## config.mk

```make
export PLATFORM = asap7
export DESIGN_NAME = pipe_ctrl
export DESIGN_NICKNAME = d
export VERILOG_FILES = /design/src/rtl/pipe_ctrl_pkg.sv /design/src/rtl/pipe_ctrl_hazard_detect.sv /design/src/rtl/pipe_ctrl.sv
export SDC_FILE = /design/constraint.sdc
export NUM_CORES = 1
export LEC_CHECK = 0
export BUFFER_PORTS_ARGS = -buffer_cell BUFx2_ASAP7_75t_R
export CAP_MARGIN = 20
export CORE_ASPECT_RATIO = 1.1
export CORE_MARGIN = 1.2
export CORE_UTILIZATION = 45
export CORNER = BC
export DETAILED_ROUTE_END_ITERATION = 10
export GPL_ROUTABILITY_DRIVEN = 0
export MAX_ROUTING_LAYER = M5
export PLACE_DENSITY = 0.75
export REMOVE_ABC_BUFFERS = 1
export SETUP_SLACK_MARGIN = 30.0
export SYNTH_ARGS = -nofsm -noshare
export SYNTH_HDL_FRONTEND = slang
export SYNTH_SLANG_ARGS = --single-unit
```

## constraint.sdc

```tcl
# times in ps, capacitances in fF
create_clock -name clk -period 209 [get_ports clk]
set_clock_uncertainty 10 [all_clocks]
set_input_delay 10.45 -clock clk [delete_from_list [all_inputs] [get_ports clk]]
set_output_delay 10.45 -clock clk [all_outputs]
set_load 0.5 [all_outputs]
```

## src/rtl/pipe_ctrl_pkg.sv

```systemverilog
// Shared types and constants for the pipeline hazard / memory-wait controller.
package pipe_ctrl_pkg;

    typedef enum logic {
        RUN      = 1'b0,
        MEM_WAIT = 1'b1
    } state_t;

    localparam logic [4:0] REG_ZERO    = 5'd0;
    localparam int         STALL_CNT_W = 16;
    localparam logic [STALL_CNT_W-1:0] STALL_CNT_MAX = '1;

    // Per-cycle stage-register control bundle.
    typedef struct packed {
        logic pc_en;
        logic ifid_en;
        logic idex_en;
        logic exmem_en;
        logic ifid_flush;
        logic idex_flush;
        logic exmem_flush;
    } pipe_ctl_t;

    localparam pipe_ctl_t CTL_ADVANCE = '{
        pc_en: 1'b1, ifid_en: 1'b1, idex_en: 1'b1, exmem_en: 1'b1,
        ifid_flush: 1'b0, idex_flush: 1'b0, exmem_flush: 1'b0
    };

    function automatic logic [STALL_CNT_W-1:0] sat_inc(input logic [STALL_CNT_W-1:0] v);
        return (v == STALL_CNT_MAX) ? v : v + 1'b1;
    endfunction

endpackage

```

## src/rtl/pipe_ctrl_hazard_detect.sv

```systemverilog
// Load-use hazard check between the load in EX and the sources read in ID.
module hazard_detect
    import pipe_ctrl_pkg::*;
(
    input  logic [4:0] ifid_rs1,
    input  logic [4:0] ifid_rs2,
    input  logic       idex_mem_read,
    input  logic [4:0] idex_rd,
    output logic       load_use
);

    logic w_rd_nonzero;
    logic w_src_match;

    // x0 is hardwired zero, so a load targeting it never creates a dependency.
    assign w_rd_nonzero = (idex_rd != REG_ZERO);
    assign w_src_match  = (idex_rd == ifid_rs1) | (idex_rd == ifid_rs2);
    assign load_use     = idex_mem_read & w_rd_nonzero & w_src_match;

endmodule

```

## src/rtl/pipe_ctrl.sv

```systemverilog
// Pipeline controller: memory-wait FSM, load-use bubble, branch flush and a
// saturating count of fetch-stall cycles.
module pipe_ctrl
    import pipe_ctrl_pkg::*;
(
    input  logic                   clk,
    input  logic                   reset,
    input  logic [4:0]             ifid_rs1,
    input  logic [4:0]             ifid_rs2,
    input  logic                   idex_mem_read,
    input  logic [4:0]             idex_rd,
    input  logic                   branch_taken,
    input  logic                   exmem_mem_read,
    input  logic                   exmem_mem_write,
    input  logic                   dmem_ack,
    output logic                   dmem_req,
    output logic                   pc_en,
    output logic                   ifid_en,
    output logic                   idex_en,
    output logic                   exmem_en,
    output logic                   ifid_flush,
    output logic                   idex_flush,
    output logic                   exmem_flush,
    output logic [STALL_CNT_W-1:0] stall_count
);

    state_t                 r_state;
    logic [STALL_CNT_W-1:0] r_stall_count;

    logic      w_mem_op;
    logic      w_dmem_req;
    logic      w_mem_stall;
    logic      w_load_use;
    pipe_ctl_t w_ctl;

    hazard_detect u_hazard (
        .ifid_rs1      (ifid_rs1),
        .ifid_rs2      (ifid_rs2),
        .idex_mem_read (idex_mem_read),
        .idex_rd       (idex_rd),
        .load_use      (w_load_use)
    );

    assign w_mem_op = exmem_mem_read | exmem_mem_write;

    // Once waiting, the request stays up until ack even if EX/MEM changes.
    assign w_dmem_req  = (r_state == MEM_WAIT) | ((r_state == RUN) & w_mem_op);
    assign w_mem_stall = w_dmem_req & ~dmem_ack;

    always_comb begin
        w_ctl = CTL_ADVANCE;
        if (w_mem_stall) begin
            w_ctl = '0;
        end else if (branch_taken) begin
            w_ctl.ifid_flush = 1'b1;
            w_ctl.idex_flush = 1'b1;
        end else if (w_load_use) begin
            w_ctl.pc_en      = 1'b0;
            w_ctl.ifid_en    = 1'b0;
            w_ctl.idex_flush = 1'b1;
        end
    end

    always_ff @(posedge clk or posedge reset) begin
        if (reset) begin
            r_state <= RUN;
        end else begin
            case (r_state)
                RUN:      if (w_mem_op && !dmem_ack) r_state <= MEM_WAIT;
                MEM_WAIT: if (dmem_ack)              r_state <= RUN;
                default:                             r_state <= RUN;
            endcase
        end
    end

    always_ff @(posedge clk or posedge reset) begin
        if (reset) begin
            r_stall_count <= '0;
        end else if (!w_ctl.pc_en) begin
            r_stall_count <= sat_inc(r_stall_count);
        end
    end

    assign dmem_req    = w_dmem_req;
    assign pc_en       = w_ctl.pc_en;
    assign ifid_en     = w_ctl.ifid_en;
    assign idex_en     = w_ctl.idex_en;
    assign exmem_en    = w_ctl.exmem_en;
    assign ifid_flush  = w_ctl.ifid_flush;
    assign idex_flush  = w_ctl.idex_flush;
    assign exmem_flush = w_ctl.exmem_flush;
    assign stall_count = r_stall_count;

endmodule

```

## asap7_excerpts/config.mk

```make
# From asap7/config.mk (excerpt)
# A value set with ?= is a default, which the design's own settings replace.
export DONT_USE_CELLS          = *x1p*_ASAP7* *xp*_ASAP7*
export DONT_USE_CELLS          += SDF* ICG*
export IO_PLACER_H             ?= M4
export IO_PLACER_V             ?= M5
export PLACE_DENSITY ?= 0.60
export MIN_ROUTING_LAYER       ?= M2
export MIN_CLK_ROUTING_LAYER   ?= M4
export MAX_ROUTING_LAYER       ?= M7
```

## asap7_excerpts/tech.lef

```lef
# From asap7/lef/asap7_tech_1x_201209.lef (excerpt)
LAYER M2
  TYPE ROUTING ;
  DIRECTION HORIZONTAL ;
  WIDTH 0.018 ;
  PITCH 0.045 0.036 ;
END M2
LAYER M3
  TYPE ROUTING ;
  DIRECTION VERTICAL ;
  PITCH 0.036 ;
  WIDTH 0.018 ;
END M3
LAYER M4
  TYPE ROUTING ;
  DIRECTION HORIZONTAL ;
  PITCH 0.048 ;
  WIDTH 0.024 ;
END M4
LAYER M5
  TYPE ROUTING ;
  DIRECTION VERTICAL ;
  PITCH 0.048 ;
  WIDTH 0.024 ;
END M5
LAYER M6
  TYPE ROUTING ;
  DIRECTION HORIZONTAL ;
  PITCH 0.064 ;
  WIDTH 0.032 ;
END M6
LAYER M7
  TYPE ROUTING ;
  DIRECTION VERTICAL ;
  PITCH 0.064 ;
  WIDTH 0.032 ;
  TYPE ROUTING ;
  DIRECTION VERTICAL ;
END M7
# From asap7/lef/asap7sc7p5t_28_R_1x_220121a.lef (excerpt)
SITE asap7sc7p5t
  CLASS CORE ;
  SIZE 0.054 BY 0.270 ;
END asap7sc7p5t
```

## asap7_excerpts/setRC.tcl

```tcl
# From asap7/setRC.tcl (excerpt)
# kohm/um and fF/um, for estimates until the routed wires are extracted.
set_layer_rc -layer M2 -resistance 4.62311E-02 -capacitance 1.84542E-01
set_layer_rc -layer M3 -resistance 3.63251E-02 -capacitance 1.53955E-01
set_layer_rc -layer M4 -resistance 2.03083E-02 -capacitance 1.89434E-01
set_layer_rc -layer M5 -resistance 1.93005E-02 -capacitance 1.71593E-01
set_layer_rc -layer M6 -resistance 1.18619E-02 -capacitance 1.76146E-01
set_layer_rc -layer M7 -resistance 1.25311E-02 -capacitance 1.47030E-01
set_wire_rc -signal -resistance 3.23151E-02 -capacitance 1.73323E-01
set_wire_rc -clock -resistance 5.13971E-02 -capacitance 1.44549E-01
```

## asap7_excerpts/cells.lib

```liberty
/* Parts of the Liberty data used for synthesis and timing (excerpt, values as in the source). It
   holds, for a selection of cell families, the type with the most total area after synthesis of the
   first run. It also covers part of the worst setup path after synthesis of the first run. Some of
   that path's arcs have their delay table, in full. Where several tables fit an arc's edges, the
   slowest sets its delay; tables that set no delay on this path are left out. Further tables are
   examples, with their first few index points only. Units and nominal conditions, the same in each
   file, are given once. Other cells, attributes and tables are omitted. */
/* asap7/lib/NLDM/asap7sc7p5t_AO_RVT_FF_nldm_211120.lib.gz */
library (asap7sc7p5t_AO_RVT_FF_nldm_211120) {
  delay_model : table_lookup;
  capacitive_load_unit (1,ff);
  leakage_power_unit : "1pW";
  time_unit : "1ps";
  voltage_unit : "1V";
  nom_temperature : 0;
  nom_voltage : 0.77;
  operating_conditions (PVT_0P77V_0C) {
    process : 1;
    temperature : 0;
    voltage : 0.77;
  }
  lu_table_template (delay_template_7x7_x1) {
    variable_1 : input_net_transition;
    variable_2 : total_output_net_capacitance;
  }
  cell (AO21x2_ASAP7_75t_R) {
    area : 0.10206;
    pin (Y) {
      direction : output;
      function : "(A1 * A2) + (B)";
      max_capacitance : 92.16;
      timing () {
        related_pin : "B";
        timing_sense : positive_unate;
        timing_type : combinational;
        when : "(!A1 * A2)";
        cell_rise (delay_template_7x7_x1) {
          index_1 ("5, 10, 20, 40, 80, 160, 320");
          index_2 ("1.44, 2.88, 5.76, 11.52, 23.04, 46.08, 92.16");
          values ( \
            "11.8225, 14.0856, 18.1421, 25.875, 41.1293, 71.5359, 132.269", \
            "13.3961, 15.6574, 19.7166, 27.4601, 42.7185, 73.1292, 133.864", \
            "15.9764, 18.2653, 22.3374, 30.0745, 45.3483, 75.7634, 136.507", \
            "19.4953, 21.8314, 25.9568, 33.7272, 49.038, 79.4501, 140.198", \
            "23.9711, 26.4113, 30.6222, 38.3914, 53.7344, 84.267, 144.957", \
            "29.3924, 32.0813, 36.4641, 44.2767, 59.5077, 89.9553, 150.651", \
            "35.201, 38.3243, 43.0847, 51.0984, 66.3452, 96.8847, 157.531" \
          );
        }
      }
    }
    pin (A1) {
      direction : input;
      capacitance : 0.619635;
    }
    pin (A2) {
      direction : input;
      capacitance : 0.635558;
    }
    pin (B) {
      direction : input;
      capacitance : 0.635811;
    }
  }
}
/* asap7/lib/NLDM/asap7sc7p5t_INVBUF_RVT_FF_nldm_220122.lib.gz */
library (asap7sc7p5t_INVBUF_RVT_FF_nldm_211120) {
  cell (INVx1_ASAP7_75t_R) {
    area : 0.04374;
    leakage_power () {
      value : 32.6162;
    }
    pin (Y) {
      direction : output;
      function : "!A";
      max_capacitance : 46.08;
    }
    pin (A) {
      direction : input;
      capacitance : 0.683716;
    }
  }
}
/* asap7/lib/NLDM/asap7sc7p5t_SIMPLE_RVT_FF_nldm_211120.lib.gz */
library (asap7sc7p5t_SIMPLE_RVT_FF_nldm_250407) {
  lu_table_template (delay_template_7x7) {
    variable_1 : input_net_transition;
    variable_2 : total_output_net_capacitance;
  }
  cell (AND5x1_ASAP7_75t_R) {
    area : 0.11664;
    pin (Y) {
      direction : output;
      function : "(A * B * C * D * E)";
      max_capacitance : 368.64;
      timing () {
        related_pin : "D";
        timing_sense : positive_unate;
        timing_type : combinational;
        cell_rise (delay_template_7x7) {
          index_1 ("5, 10, 20, 40, 80, 160, 320");
          index_2 ("5.76, 11.52, 23.04, 46.08, 92.16, 184.32, 368.64");
          values ( \
            "42.9185, 58.836, 89.3039, 149.713, 270.381, 511.611, 994.218", \
            "43.6827, 59.6158, 90.0994, 150.503, 271.18, 512.439, 995.012", \
            "45.0067, 60.9195, 91.405, 151.814, 272.504, 513.751, 996.309", \
            "47.126, 63.0928, 93.5832, 153.995, 274.685, 515.939, 998.502", \
            "50.1902, 66.3245, 96.971, 157.379, 278.068, 519.279, 1001.85", \
            "54.5747, 70.8644, 101.591, 162.296, 282.972, 524.229, 1006.7", \
            "60.6272, 77.1725, 108.086, 168.774, 289.742, 531.013, 1013.56" \
          );
        }
      }
    }
    pin (A) {
      direction : input;
      capacitance : 0.565781;
    }
    pin (B) {
      direction : input;
      capacitance : 0.521039;
    }
    pin (C) {
      direction : input;
      capacitance : 0.519626;
    }
    pin (D) {
      direction : input;
      capacitance : 0.519304;
    }
    pin (E) {
      direction : input;
      capacitance : 0.560405;
    }
  }
  cell (OR4x1_ASAP7_75t_R) {
    area : 0.10206;
    cell_leakage_power : 68.2901;
    leakage_power () {
      value : 68.2901;
    }
    pin (Y) {
      direction : output;
      function : "(A) + (B) + (C) + (D)";
      max_capacitance : 46.08;
    }
    pin (A) {
      direction : input;
      capacitance : 0.65693;
    }
    pin (B) {
      direction : input;
      capacitance : 0.613645;
    }
    pin (C) {
      direction : input;
      capacitance : 0.612334;
    }
    pin (D) {
      direction : input;
      capacitance : 0.630443;
    }
  }
  cell (XNOR2x1_ASAP7_75t_R) {
    area : 0.17496;
    pin (Y) {
      direction : output;
      function : "(A * B) + (!A * !B)";
      max_capacitance : 46.08;
      timing () {
        related_pin : "B";
        timing_sense : positive_unate;
        timing_type : combinational;
        when : "A";
        cell_rise (delay_template_7x7) {
          index_1 ("5, 10, 20, 40, 80, 160, 320");
          index_2 ("0.72, 1.44, 2.88, 5.76, 11.52, 23.04, 46.08");
          values ( \
            "14.3222, 15.7682, 18.2231, 22.494, 30.3464, 45.5787, 75.8628", \
            "15.2475, 16.6891, 19.1478, 23.4367, 31.2991, 46.5346, 76.8268", \
            "16.9695, 18.4264, 20.9045, 25.2026, 33.086, 48.3294, 78.6228", \
            "19.5197, 21.0044, 23.5344, 27.9265, 35.9312, 51.2158, 81.4997", \
            "23.2016, 24.7284, 27.3424, 31.7906, 39.8175, 55.2088, 85.5677", \
            "27.9449, 29.6063, 32.3423, 36.9622, 45.0867, 60.4646, 90.863", \
            "33.4665, 35.3585, 38.4442, 43.3694, 51.7756, 67.3256, 97.8166" \
          );
        }
      }
    }
    pin (A) {
      direction : input;
      capacitance : 1.68122;
    }
    pin (B) {
      direction : input;
      capacitance : 1.69924;
    }
  }
  cell (XOR2x2_ASAP7_75t_R) {
    area : 0.16038;
    cell_leakage_power : 157.72;
    leakage_power () {
      value : 157.72;
    }
    pin (Y) {
      direction : output;
      function : "(A * !B) + (!A * B)";
      max_capacitance : 92.16;
    }
    pin (A) {
      direction : input;
      capacitance : 0.995826;
    }
    pin (B) {
      direction : input;
      capacitance : 1.08174;
    }
  }
}
/* asap7/lib/NLDM/asap7sc7p5t_SEQ_RVT_FF_nldm_220123.lib */
library (asap7sc7p5t_SEQ_RVT_FF_nldm_220123) {
  power_lut_template (passive_power_template_7x1) {
    variable_1 : input_transition_time;
  }
  cell (DFFASRHQNx1_ASAP7_75t_R) {
    area : 0.37908;
    leakage_power () {
      value : 190.671;
    }
    pin (QN) {
      direction : output;
      function : "IQN";
      max_capacitance : 46.08;
    }
    pin (CLK) {
      direction : input;
      capacitance : 0.503152;
      internal_power () {
        when : "(!D * !RESETN * !SETN * !QN)";
        rise_power (passive_power_template_7x1) {
          index_1 ("5, 10, 20");
          values ( \
            "0.3345, 0.32966, 0.324972" \
          );
        }
      }
    }
    pin (D) {
      direction : input;
      capacitance : 0.623429;
    }
    pin (RESETN) {
      direction : input;
      capacitance : 0.802909;
    }
    pin (SETN) {
      direction : input;
      capacitance : 1.16446;
    }
    ff (IQN,IQNN) {
      clear : "!SETN";
      clocked_on : "CLK";
      next_state : "!D";
      preset : "!RESETN";
    }
  }
}
```

The excerpt's cells in the synthesized netlist of the first run --
Cells by type:
- DFFASRHQNx1 | count 17, area of all instances 6.444 sq um
- XOR2x2 | count 10, area of all instances 1.604 sq um
- INVx1 | count 22, area of all instances 0.962 sq um
- OR4x1 | count 8, area of all instances 0.816 sq um
- XNOR2x1 | count 4, area of all instances 0.700 sq um
- AND5x1 | count 1, area of all instances 0.117 sq um
- AO21x2 | count 1, area of all instances 0.102 sq um
- types not in the excerpt (16) | count 50, area of all instances 5.030 sq um
- total | count 113, area of all instances 15.776 sq um

Slew, load and delay along the worst setup path after synthesis of the first run --
Ideal clock, no wire load.
Launch: path kind register to register, launch clock arrival 0.0 ps
Arc by arc:
- DFFASRHQNx1 | arc CLK -> QN, edges rise -> fall, input slew 0.0 ps, fanout 4, load 3.33 fF, arc delay 46.7 ps
- OR4x1 | arc C -> Y, edges fall -> fall, input slew 29.0 ps, fanout 5, load 4.11 fF, arc delay 40.1 ps
- NOR2x1 | arc A -> Y, edges fall -> rise, input slew 26.7 ps, fanout 1, load 0.52 fF, arc delay 9.7 ps
- AND5x1 | arc D -> Y, edges rise -> rise, input slew 9.8 ps, fanout 1, load 0.63 fF, arc delay 29.5 ps
- AO21x2 | arc B -> Y, edges rise -> rise, input slew 11.8 ps, fanout 6, load 4.48 fF, arc delay 18.4 ps
- BUFx6f | arc A -> Y, edges rise -> rise, input slew 17.4 ps, fanout 10, load 8.44 fF, arc delay 17.7 ps
- OR4x1 | arc D -> Y, edges rise -> rise, input slew 12.0 ps, fanout 1, load 1.68 fF, arc delay 16.1 ps
- XNOR2x1 | arc B -> Y, edges rise -> rise, input slew 12.8 ps, fanout 1, load 0.62 fF, arc delay 15.5 ps
End of the path: data arrival time 193.7 ps, required time 183.8 ps, slack -9.8 ps

==> results.md, run 1 <==
- Antenna cells: 0
- Die ar.: 69.3 sq um
- Sequential cell area fraction in the yosys report: 0.409
- Final number of hold-violating endpoints: 0
- Std-Cell Rows: 22
- Worst-Margin Slew: 104 ps
- Syn_area_per_cell: 0.140 sq um
- Core area: 33.0 sq um
- # setup viols final: 0
- Drt drc: 0
- Pwr Total: 577 uW
- CP arrival: 211 ps
- Distinct cell type count of the synthesized netlist: 23
- CTS tree: done
- Clock sink count: 17
- Total wire length: between 300 and 400 um
- PwrDens: ~25000 nW/um^2
- Critical Path Sink Type: flop
- Maximum root-to-sink buffer count: 2
- Clock transition at path regs: between 20 and 25 ps
- Crit Path Max Fanout: 3
- Global-route wire length before repair: 560 um
- H-tree levels: 1
- Worst path required time: 222 ps
- Synthesis warning total: 1
- Starting density of the core: 0.478
- Ratio of cells with drive above 1 in the final layout: 0.510
- Die H: 8.61 um
- RSZ-0062 raised after global routing: yes
- Pre-CTS setup slack: -3.11 ps
- WL/cell: approximately 1.4 um
- Worst setup margin: around 11 ps
- Inst Count DP: 222
- Maxcap violations: 0
- I/O Buffers: 44
- Gate Count Post-Synth: ~110
- Status: finished clean
- # nets final: roughly 220
- Top Ports: 46
- Max VDD drop: around 16 mV
- Slew headroom: 0.676
- Final core area utilization: 0.686
- P&R area growth vs syn: 43.7%
- Flops & latches, synth: 17
- Vias post-DR: 1228
- Final ANT Viol Nets: 0
- Later-pin clock latency in the skew report: about 34 ps
- Worst Hold End: r_state
- Fin cells: 236
- CP Launch Type: flop
- Final Cycle Share: 0.949
- Area of the mapped netlist: 15.8 sq um
- CTS root buf: BUFx2
- Grt total ovfl: 0
- DIE WIDTH: 8.05 um
- Max Clk Rate: 5.04 GHz
- Cts bufs inserted: 3
- Drt first pass iters: 2
- Largest net degree at the start of global routing: 18
- P_leak: 0.0126 uW
- Fin crit period: between 150 and 200 ps
- Reg2reg path depth: 6
- Vias in the first global route: 1301
- Max-slew violation count: 0
- Sum Neg Setup Slack: 0 ps
- Reg-to-reg setup timing slack: 11 ps
- Worst setup path class: flop to flop
- Worst r2r src: stall_count[2]
- Hold Crit Depth: 5
- Vias/cell: around 5.2
- Gr usage total: 0.0801
- Worst Hold Launch: dmem_ack
- DP Wirelength: 279 um
- Hold Crit Class: primary input to flop
- Drt initial violations: 13
- R2R Path End: stall_count[15]
==> final cells by class <==
type / count / area [sq um]
Fill cell: 174 / 10.4
Multi-Input combinational cell: 67 / 7.93
Sequential cell: 17 / 6.44
Timing Repair Buffer: 64 / 4.96
Tap cell: 44 / 1.28
Inverter: 22 / 0.962
Tie cell: 18 / 0.787
Clock buffer: 3 / 0.219
Clock inverter: 1 / 0.0875
==> per-stage QoR <==
step	hold WS [ps]	area, sq um
2_1_floorplan	8.94	16.0
3_3_place_gp	25.5	21.4
3_5_place_dp	25.8	21.4
4_1_cts	10.9	22.6
5_1_grt	11.1	22.7
6_report	10.7	22.7
==> routing by layer <==
layer	global-route usage	vias up	wire length (um)
M7	-	-	0
M6	-	0	0
M5	0.0301	0	16
M4	0.0297	18	38
M3	0.129	73	158
M2	0.112	645	114
M1	-	492	-
==> cells in the mapped netlist <==
| library cell | n | area, sq um |
|---|---|---|
| NAND2x1 | 2 | 0.175 |
| NOR2x1 | 3 | 0.262 |
| BUFx2 | 5 | 0.365 |
| TIELOx1 | 1 | 0.0437 |
| AND2x2 | 5 | 0.437 |
| XNOR2x1 | 4 | 0.700 |
| TIEHIx1 | 1 | 0.0437 |
| OR4x1 | 8 | 0.816 |
| OR5x1 | 3 | 0.350 |
| OR3x1 | 8 | 0.700 |
| OAI21x1 | 4 | 0.467 |
| BUFx6f | 1 | 0.146 |
| NAND3x1 | 1 | 0.160 |
| XOR2x2 | 10 | 1.60 |
| OA21x2 | 3 | 0.306 |
| AND3x1 | 2 | 0.175 |
| DFFASRHQNx1 | 17 | 6.44 |
| AO21x2 | 1 | 0.102 |
| OR2x2 | 4 | 0.350 |
| AO21x1 | 1 | 0.0875 |
| XNOR2x2 | 6 | 0.962 |
| INVx1 | 22 | 0.962 |
| AND5x1 | 1 | 0.117 |
==> worst max-delay path by stage <==
stage | start | endpoint | slack [ps] | cells after the start
finish | stall_count[2] | stall_count[15] | 11 | 6
global route | stall_count[2] | stall_count[15] | 5 | 6
CTS | stall_count[3] | stall_count[15] | 9 | 6
detailed placement | stall_count[2] | stall_count[0] | -3 | 6
global placement | stall_count[3] | stall_count[0] | -0.8 | 6
floorplan | stall_count[2] | stall_count[5] | -11 | 6
==> repair_timing <==
action,in CTS,in global routing
cloned,1,0
endpoints found under the setup margin,16,18
setup buffers,5,0
gates resized for setup,2,1
endpoints found under the hold margin,18,0
pin swaps,17,5
hold buffers,4,0
==> critical path, cell delays in order (launching register included) <==
cell	delay, ps
DFFASRHQNx1	46
OR4x1	33
BUFx3	16
OR2x2	17
OR4x1	33
OR3x1	24
NAND2x1	8
==> sequential cells by signal, indices dropped and copies added (netlist names) <==
| register | flops |
|---|---|
| stall_count | 16 |
| r_state | 1 |
==> power by group <==
| part | internal (uW) | switching (uW) |
|---|---|---|
| clock network | 22.7 | 43.2 |
| registers | 177 | 25.4 |
| logic | 183 | 126 |
==> cells by family after synthesis <==
logic type / count (synthesis) / share of synthesized area
XOR/XNOR: 20 / 0.207
AO/OA/AOI/OAI: 9 / 0.0610
other: 2 / 0.00555
AND/OR/NAND/NOR: 37 / 0.225
buffers and inverters: 28 / 0.0933
flip-flops: 17 / 0.409
==> cells in the final DEF (no fill, tap or decap) <==
| master | netlist | layout |
|---|---|---|
| XNOR2x1 | 4 | 4 |
| BUFx3 | 0 | 15 |
| AND2x4 | 0 | 1 |
| BUFx2 | 5 | 51 |
| AND5x1 | 1 | 1 |
| AND2x2 | 5 | 4 |
| INVx4 | 0 | 1 |
| DFFASRHQNx1 | 17 | 17 |
| OR2x2 | 4 | 4 |
| OAI21x1 | 4 | 4 |
| NAND2x1 | 2 | 2 |
| OA21x2 | 3 | 3 |
| NOR2x1 | 3 | 3 |
| NAND3x1 | 1 | 1 |
| BUFx6f | 1 | 1 |
| OR4x1 | 8 | 8 |
| XOR2x2 | 10 | 10 |
| OR5x1 | 3 | 3 |
| AO21x2 | 1 | 2 |
| OR3x1 | 8 | 8 |
| INVx1 | 22 | 22 |
| XNOR2x2 | 6 | 6 |
| TIEHIx1 | 1 | 17 |
| AO21x1 | 1 | 1 |
| TIELOx1 | 1 | 1 |
| AND3x1 | 2 | 2 |
Power figures use the tool's default switching activity.
==> run 2: changes to the inputs <==
Settings changed: CORE_UTILIZATION 45 to 37, PLACE_DENSITY 0.75 to 0.64.
==> run 2 against run 1 <==
Net effect:
- maximum frequency shrank 0.93%
- cell count grew 0.85%
- sequential cell count is the same
- total power grew 4.0%
- critical path depth is the same
- global-route usage shrank 1.1 points
- register-to-register slack lost 2 ps
- clock power grew 40%
- critical endpoint is now stall_count[3]
==> results.md, run 2 (synthesized netlist as in run 1, its figures left out) <==
- H-tree levels: 1 (unchanged)
- WL/cell: 1.40 um (was 1.39 um)
- Top Ports: 46 (unchanged)
- Die ar.: 79.8 sq um (was 69.3 sq um)
- Drt first pass iters: 2 (unchanged)
- Max Clk Rate: 4.99 GHz (was 5.04 GHz)
- Fin crit period: 200 ps (was 198 ps)
- RSZ-0062 raised after global routing: yes (unchanged)
- Crit Path Max Fanout: 6 (was 3)
- GR Util M3: 0.106 (was 0.129)
- Global-route wire length before repair: 550 um (was 560 um)
- Total wire length: 334 um (was 328 um)
- Max-slew violation count: 0 (unchanged)
- CTS root buf: BUFx2 (unchanged)
- Largest net degree at the start of global routing: 18 (unchanged)
- Pwr Total: 600 uW (was 577 uW)
- Worst path slowest cell: DFFASRHQNx1 (unchanged)
- Hold Crit Class: primary input to flop (unchanged)
- Vias post-DR: 1215 (was 1228)
- Gr usage total: 0.0696 (was 0.0801)
- Std-Cell Rows: 24 (was 22)
- Commonest non-fill, non-tap cell in the layout: BUFx2 (unchanged)
- Pre-CTS setup slack: -10.1 ps (was -3.11 ps)
- DP Wirelength: 275 um (was 279 um)
- Starting density of the core: 0.395 (was 0.478)
- Clock sink count: 17 (unchanged)
- Worst path required time: 219 ps (was 222 ps)
- Die H: 9.25 um (was 8.61 um)
- DIE WIDTH: 8.63 um (was 8.05 um)
- Grt total ovfl: 0 (unchanged)
- Vias/cell: 5.11 (was 5.20)
- Slew headroom: 0.676 (about the same)
- Highest-count cells in the layout ignoring fill and taps: BUFx2, INVx1, DFFASRHQNx1, TIEHIx1, BUFx3 (unchanged)
- P&R area growth vs syn: 44.0% (was 43.7%)
- Worst setup path class: flop to flop (unchanged)
- PwrDens: 26400 nW/um^2 (was 25500 nW/um^2)
- I/O Buffers: 44 (unchanged)
- Max VDD drop: 4.83 mV (was 16.0 mV)
- Area of the multi-input gates: 7.87 sq um (was 7.93 sq um)
- # setup viols final: 0 (unchanged)
- Ratio of cells with drive above 1 in the final layout: 0.505 (was 0.510)
- FF+latch area: 6.44 sq um (unchanged)
- Cts bufs inserted: 3 (unchanged)
- CTS tree: done (unchanged)
- Clock transition at path regs: 24 ps (about the same)
- Worst setup margin: 8.73 ps (was 10.6 ps)
- # nets final: 213 (was 215)
- Vias in the first global route: 1288 (was 1301)
- Critical Path Sink Type: flop (unchanged)
- Final ANT Viol Nets: 0 (unchanged)
- Core area: 39.9 sq um (was 33.0 sq um)
- CP cell instances: OR4x1 > NOR2x1 > AND5x1 > AO21x2 > OR3x1 > XNOR2x2 (was OR4x1 > BUFx3 > OR2x2 > OR4x1 > OR3x1 > NAND2x1)
- Drt drc: 0 (unchanged)
- Drt initial violations: 18 (was 13)
- Grt M4 use: 0.0171 (was 0.0297)
- Antenna cells: 0 (unchanged)
- Filler cells: 217 (was 174)
- CP Launch Type: flop (unchanged)
- Max incr delay on CP: 47 ps (was 46 ps)
- M2 Resource Use GR: 0.106 (was 0.112)
- CP arrival: 211 ps (about the same)
- Maxcap violations: 0 (unchanged)
- Final core area utilization: 0.569 (was 0.686)
- Later-pin clock latency in the skew report: 34 ps (about the same)
- Max FFs per register: 16 (unchanged)
- Worst-Margin Slew: 104 ps (about the same)
- Final Cycle Share: 0.958 (was 0.949)
- P_leak: 0.0125 uW (was 0.0126 uW)
- Global routing's busiest layer: M3 (unchanged)
- Final number of hold-violating endpoints: 0 (unchanged)
- Status: finished clean (unchanged)
- Maximum root-to-sink buffer count: 2 (unchanged)
==> run 2: worst paths after layout <==
kind | from | end | slack (ps) | cells after the start
max in group asynchronous | reset | r_state | 158 | 4
min in group asynchronous | reset | stall_count[8] | 12 | 4
max | stall_count[1] | stall_count[3] | 9 | 6
min | dmem_ack | r_state | 2 | 4
max reg2reg | stall_count[1] | stall_count[3] | 9 | 6
min reg2reg | stall_count[15] | stall_count[15] | 28 | 1
==> run 2: repair_timing <==
action	4_1_cts	5_1_grt
pin swaps	20	4
gates resized for setup	2	0
setup buffers	2	2
hold endpoints to repair	18	0
gates cloned	1	0
setup endpoints to repair	16	18
hold buffers	3	0
==> run 2: cell type report <==
cell class | count | area share
repair buffers | 62 | 0.211
tie cells | 18 | 0.0347
multi-input cells | 67 | 0.347
clock buffers | 4 | 0.0199
flip-flops and latches | 17 | 0.284
well taps | 48 | 0.0616
inverters | 22 | 0.0424
==> run 2: report_power, final <==
group	switching (uW)	internal, uW
Combinational	126	179
Clock	40.6	51.7
Sequential	25.8	177
Total	192	408
==> run 2: critical path, delay by kind of cell (launching register included) <==
family / cells / cell delay [ps]
AOI/OAI and AO/OA: 1 / 21
DFF: 1 / 47
xor gates and xnor gates: 1 / 21
and+or+nand+nor: 4 / 87
==> run 2: metal layers <==
layer | up-vias | wire length (um)
M7 | - | 0
M6 | 0 | 0
M5 | 0 | 22
M4 | 19 | 26
M3 | 69 | 157
M2 | 638 | 128
M1 | 489 | -
==> run 2: stage by stage <==
stage                     setup TNS, ps  area [sq um]  instances  hold WS, ps
after floorplan                   -91.3          16.0        123         8.94
after global placement            -63.9          21.5        226         25.6
after detailed placement          -87.8          21.5        226         26.3
after CTS                             0          22.5        236        0.668
after global routing                  0          22.7        238         1.46
final                                 0          22.7        238         1.54
==> run 3: changes to the inputs <==
Settings changed: PLACE_DENSITY 0.64 to 0.66.
==> run 3 against run 2 <==
Net effect:
- sequential power is essentially flat
- core utilization is essentially flat
- cell count is the same
- largest cell class unchanged
- critical path type unchanged
- sequential share of layout area is essentially flat
==> results.md, run 3 (synthesized netlist as in run 1, its figures left out) <==
- Worst-Margin Slew: 107 ps (was 104 ps)
- Final number of hold-violating endpoints: 0 (unchanged)
- Worst setup path class: flop to flop (unchanged)
- Ratio of cells with drive above 1 in the final layout: 0.511 (was 0.505)
- Critical Path Sink Type: flop (unchanged)
- Final Instance Area: 22.7 sq um (about the same)
- Vias post-DR: 1213 (was 1215)
- Clock sink count: 17 (unchanged)
- Routed wl M4: 34 um (was 26 um)
- Maximum root-to-sink buffer count: 2 (unchanged)
- Crit Path Max Fanout: 6 (unchanged)
- P&R area growth vs syn: 43.9% (was 44.0%)
- Pwr Total: 601 uW (was 600 uW)
- Fin crit period: 201 ps (was 200 ps)
- PwrDens: 26500 nW/um^2 (was 26400 nW/um^2)
- Int Pwr: 410 uW (was 408 uW)
- Std-Cell Rows: 24 (unchanged)
- Max-slew violation count: 0 (unchanged)
- Antenna cells: 0 (unchanged)
- Sequential power share: 0.339 (about the same)
- Global-route wire length before repair: 545 um (was 550 um)
- DIE WIDTH: 8.63 um (unchanged)
- P_leak: 0.0125 uW (about the same)
- Status: finished clean (unchanged)
- Largest net degree at the start of global routing: 18 (unchanged)
- CTS tree: done (unchanged)
- Fin cells: 238 (unchanged)
- Die H: 9.25 um (unchanged)
- CP arrival: 212 ps (was 211 ps)
- WL/cell: 1.37 um (was 1.40 um)
- M2 wire length: 112 um (was 128 um)
- Highest-count cells in the layout ignoring fill and taps: BUFx2, INVx1, DFFASRHQNx1, TIEHIx1, BUFx3 (unchanged)
- Clk pwr share: 0.154 (about the same)
- Grt total ovfl: 0 (unchanged)
- Commonest non-fill, non-tap cell in the layout: BUFx2 (unchanged)
- Core area: 39.9 sq um (unchanged)
- Max FFs per register: 16 (unchanged)
- FF+latch area: 6.44 sq um (unchanged)
- Max VDD drop: 5.57 mV (was 4.83 mV)
- Wire length on M3: 158 um (was 157 um)
- Final ANT Viol Nets: 0 (unchanged)
- Die ar.: 79.8 sq um (unchanged)
- Drt first pass iters: 2 (unchanged)
- Slew headroom: 0.667 (was 0.676)
- Logic pwr share: 0.507 (was 0.508)
- I/O Buffers: 44 (unchanged)
- Total wire length: 327 um (was 334 um)
- Uppermost layer routed: M5 (unchanged)
- # setup viols final: 0 (unchanged)
- Vias in the first global route: 1259 (was 1288)
- Filler cells: 226 (was 217)
- Drt drc: 0 (unchanged)
- CP Launch Type: flop (unchanged)
- Worst path required time: 220 ps (was 219 ps)
- Area of the multi-input gates: 7.89 sq um (was 7.87 sq um)
- Top Ports: 46 (unchanged)
- P_sw: 190 uW (was 192 uW)
- Worst r2r src: stall_count[11] (was stall_count[1])
- Hold Crit Class: primary input to async pin (was primary input to flop)
- Final Cycle Share: 0.964 (was 0.958)
- Max Clk Rate: 4.97 GHz (was 4.99 GHz)
- RSZ-0062 raised after global routing: yes (unchanged)
- H-tree levels: 1 (unchanged)
- Placed inst area: 21.4 sq um (was 21.5 sq um)
- Gr usage total: 0.0682 (was 0.0696)
- Sw Ratio: 0.317 (was 0.320)
- Vias/cell: 5.10 (was 5.11)
- Inst Count DP: 224 (was 226)
- CTS root buf: BUFx2 (unchanged)
- Critical Path Start: stall_count[11] (was stall_count[1])
- Drt initial violations: 8 (was 18)
- Clock transition at path regs: 24 ps (about the same)
- Cts bufs inserted: 3 (unchanged)
- Maxcap violations: 0 (unchanged)
- Later-pin clock latency in the skew report: 33 ps (was 34 ps)
- Starting density of the core: 0.395 (unchanged)
- DP Wirelength: 271 um (was 275 um)
- # nets final: 213 (unchanged)
- Final hold slack: 0.0544 ps (was 1.54 ps)
run 3: final cells by class:
cell class / count / share of cell area
inverter: 22 / 0.0424
multi-input combinational: 67 / 0.347
tap: 48 / 0.0617
clock buffer: 4 / 0.0199
sequential: 17 / 0.284
timing repair buffer: 62 / 0.210
tie: 18 / 0.0347
run 3: timing repair:
item / in CTS / in global routing
resized for setup: 2 / 1
cloned: 1 / 0
setup buffers: 4 / 2
pin swaps: 16 / 4
endpoints found under the setup margin: 16 / 18
endpoints found under the hold margin: 18 / 1
hold buffers: 2 / 1
run 3: worst paths after layout:
kind,endpoint,slack (ps),cells after the start
max,stall_count[5],8,6
min,stall_count[7],0.05,3
max reg2reg,stall_count[5],8,6
min reg2reg,stall_count[15],28,1
max in group asynchronous,stall_count[4],170,3
min in group clk,r_state,12,5
run 3: critical path, cell delays in order (launching register included):
cell and delay (ps):
DFFASRHQNx1 49, OR3x1 29, NOR2x1 10, AND5x1 32
AO21x2 20, OR3x1 16, XNOR2x2 21
run 3: per-layer routing:
metal | vias up | track usage
M1 | 487 | -
M2 | 616 | 0.0987
M3 | 88 | 0.107
M4 | 22 | 0.0206
M5 | 0 | 0.0294
M6 | 0 | -
M7 | - | -
run 3: power groups by stage:
stage               Combinational (uW)  Clock (uW)  Sequential, uW
global route                       323        97.9             207
global placement                   284           0             207
detailed placement                 286           0             208
CTS                                304        93.6             203
floorplan                          160           0             221
finish                             305        92.4             204
run 3: through the flow:
step                utilization  setup WS [ps]  setup TNS [ps]
floorplan                     -          -10.8           -91.3
global placement          0.535          -1.11           -1.41
finish                    0.569           7.60               0
global route              0.569           3.13               0
CTS                       0.562           7.07               0
detailed placement        0.535          -3.65           -14.2
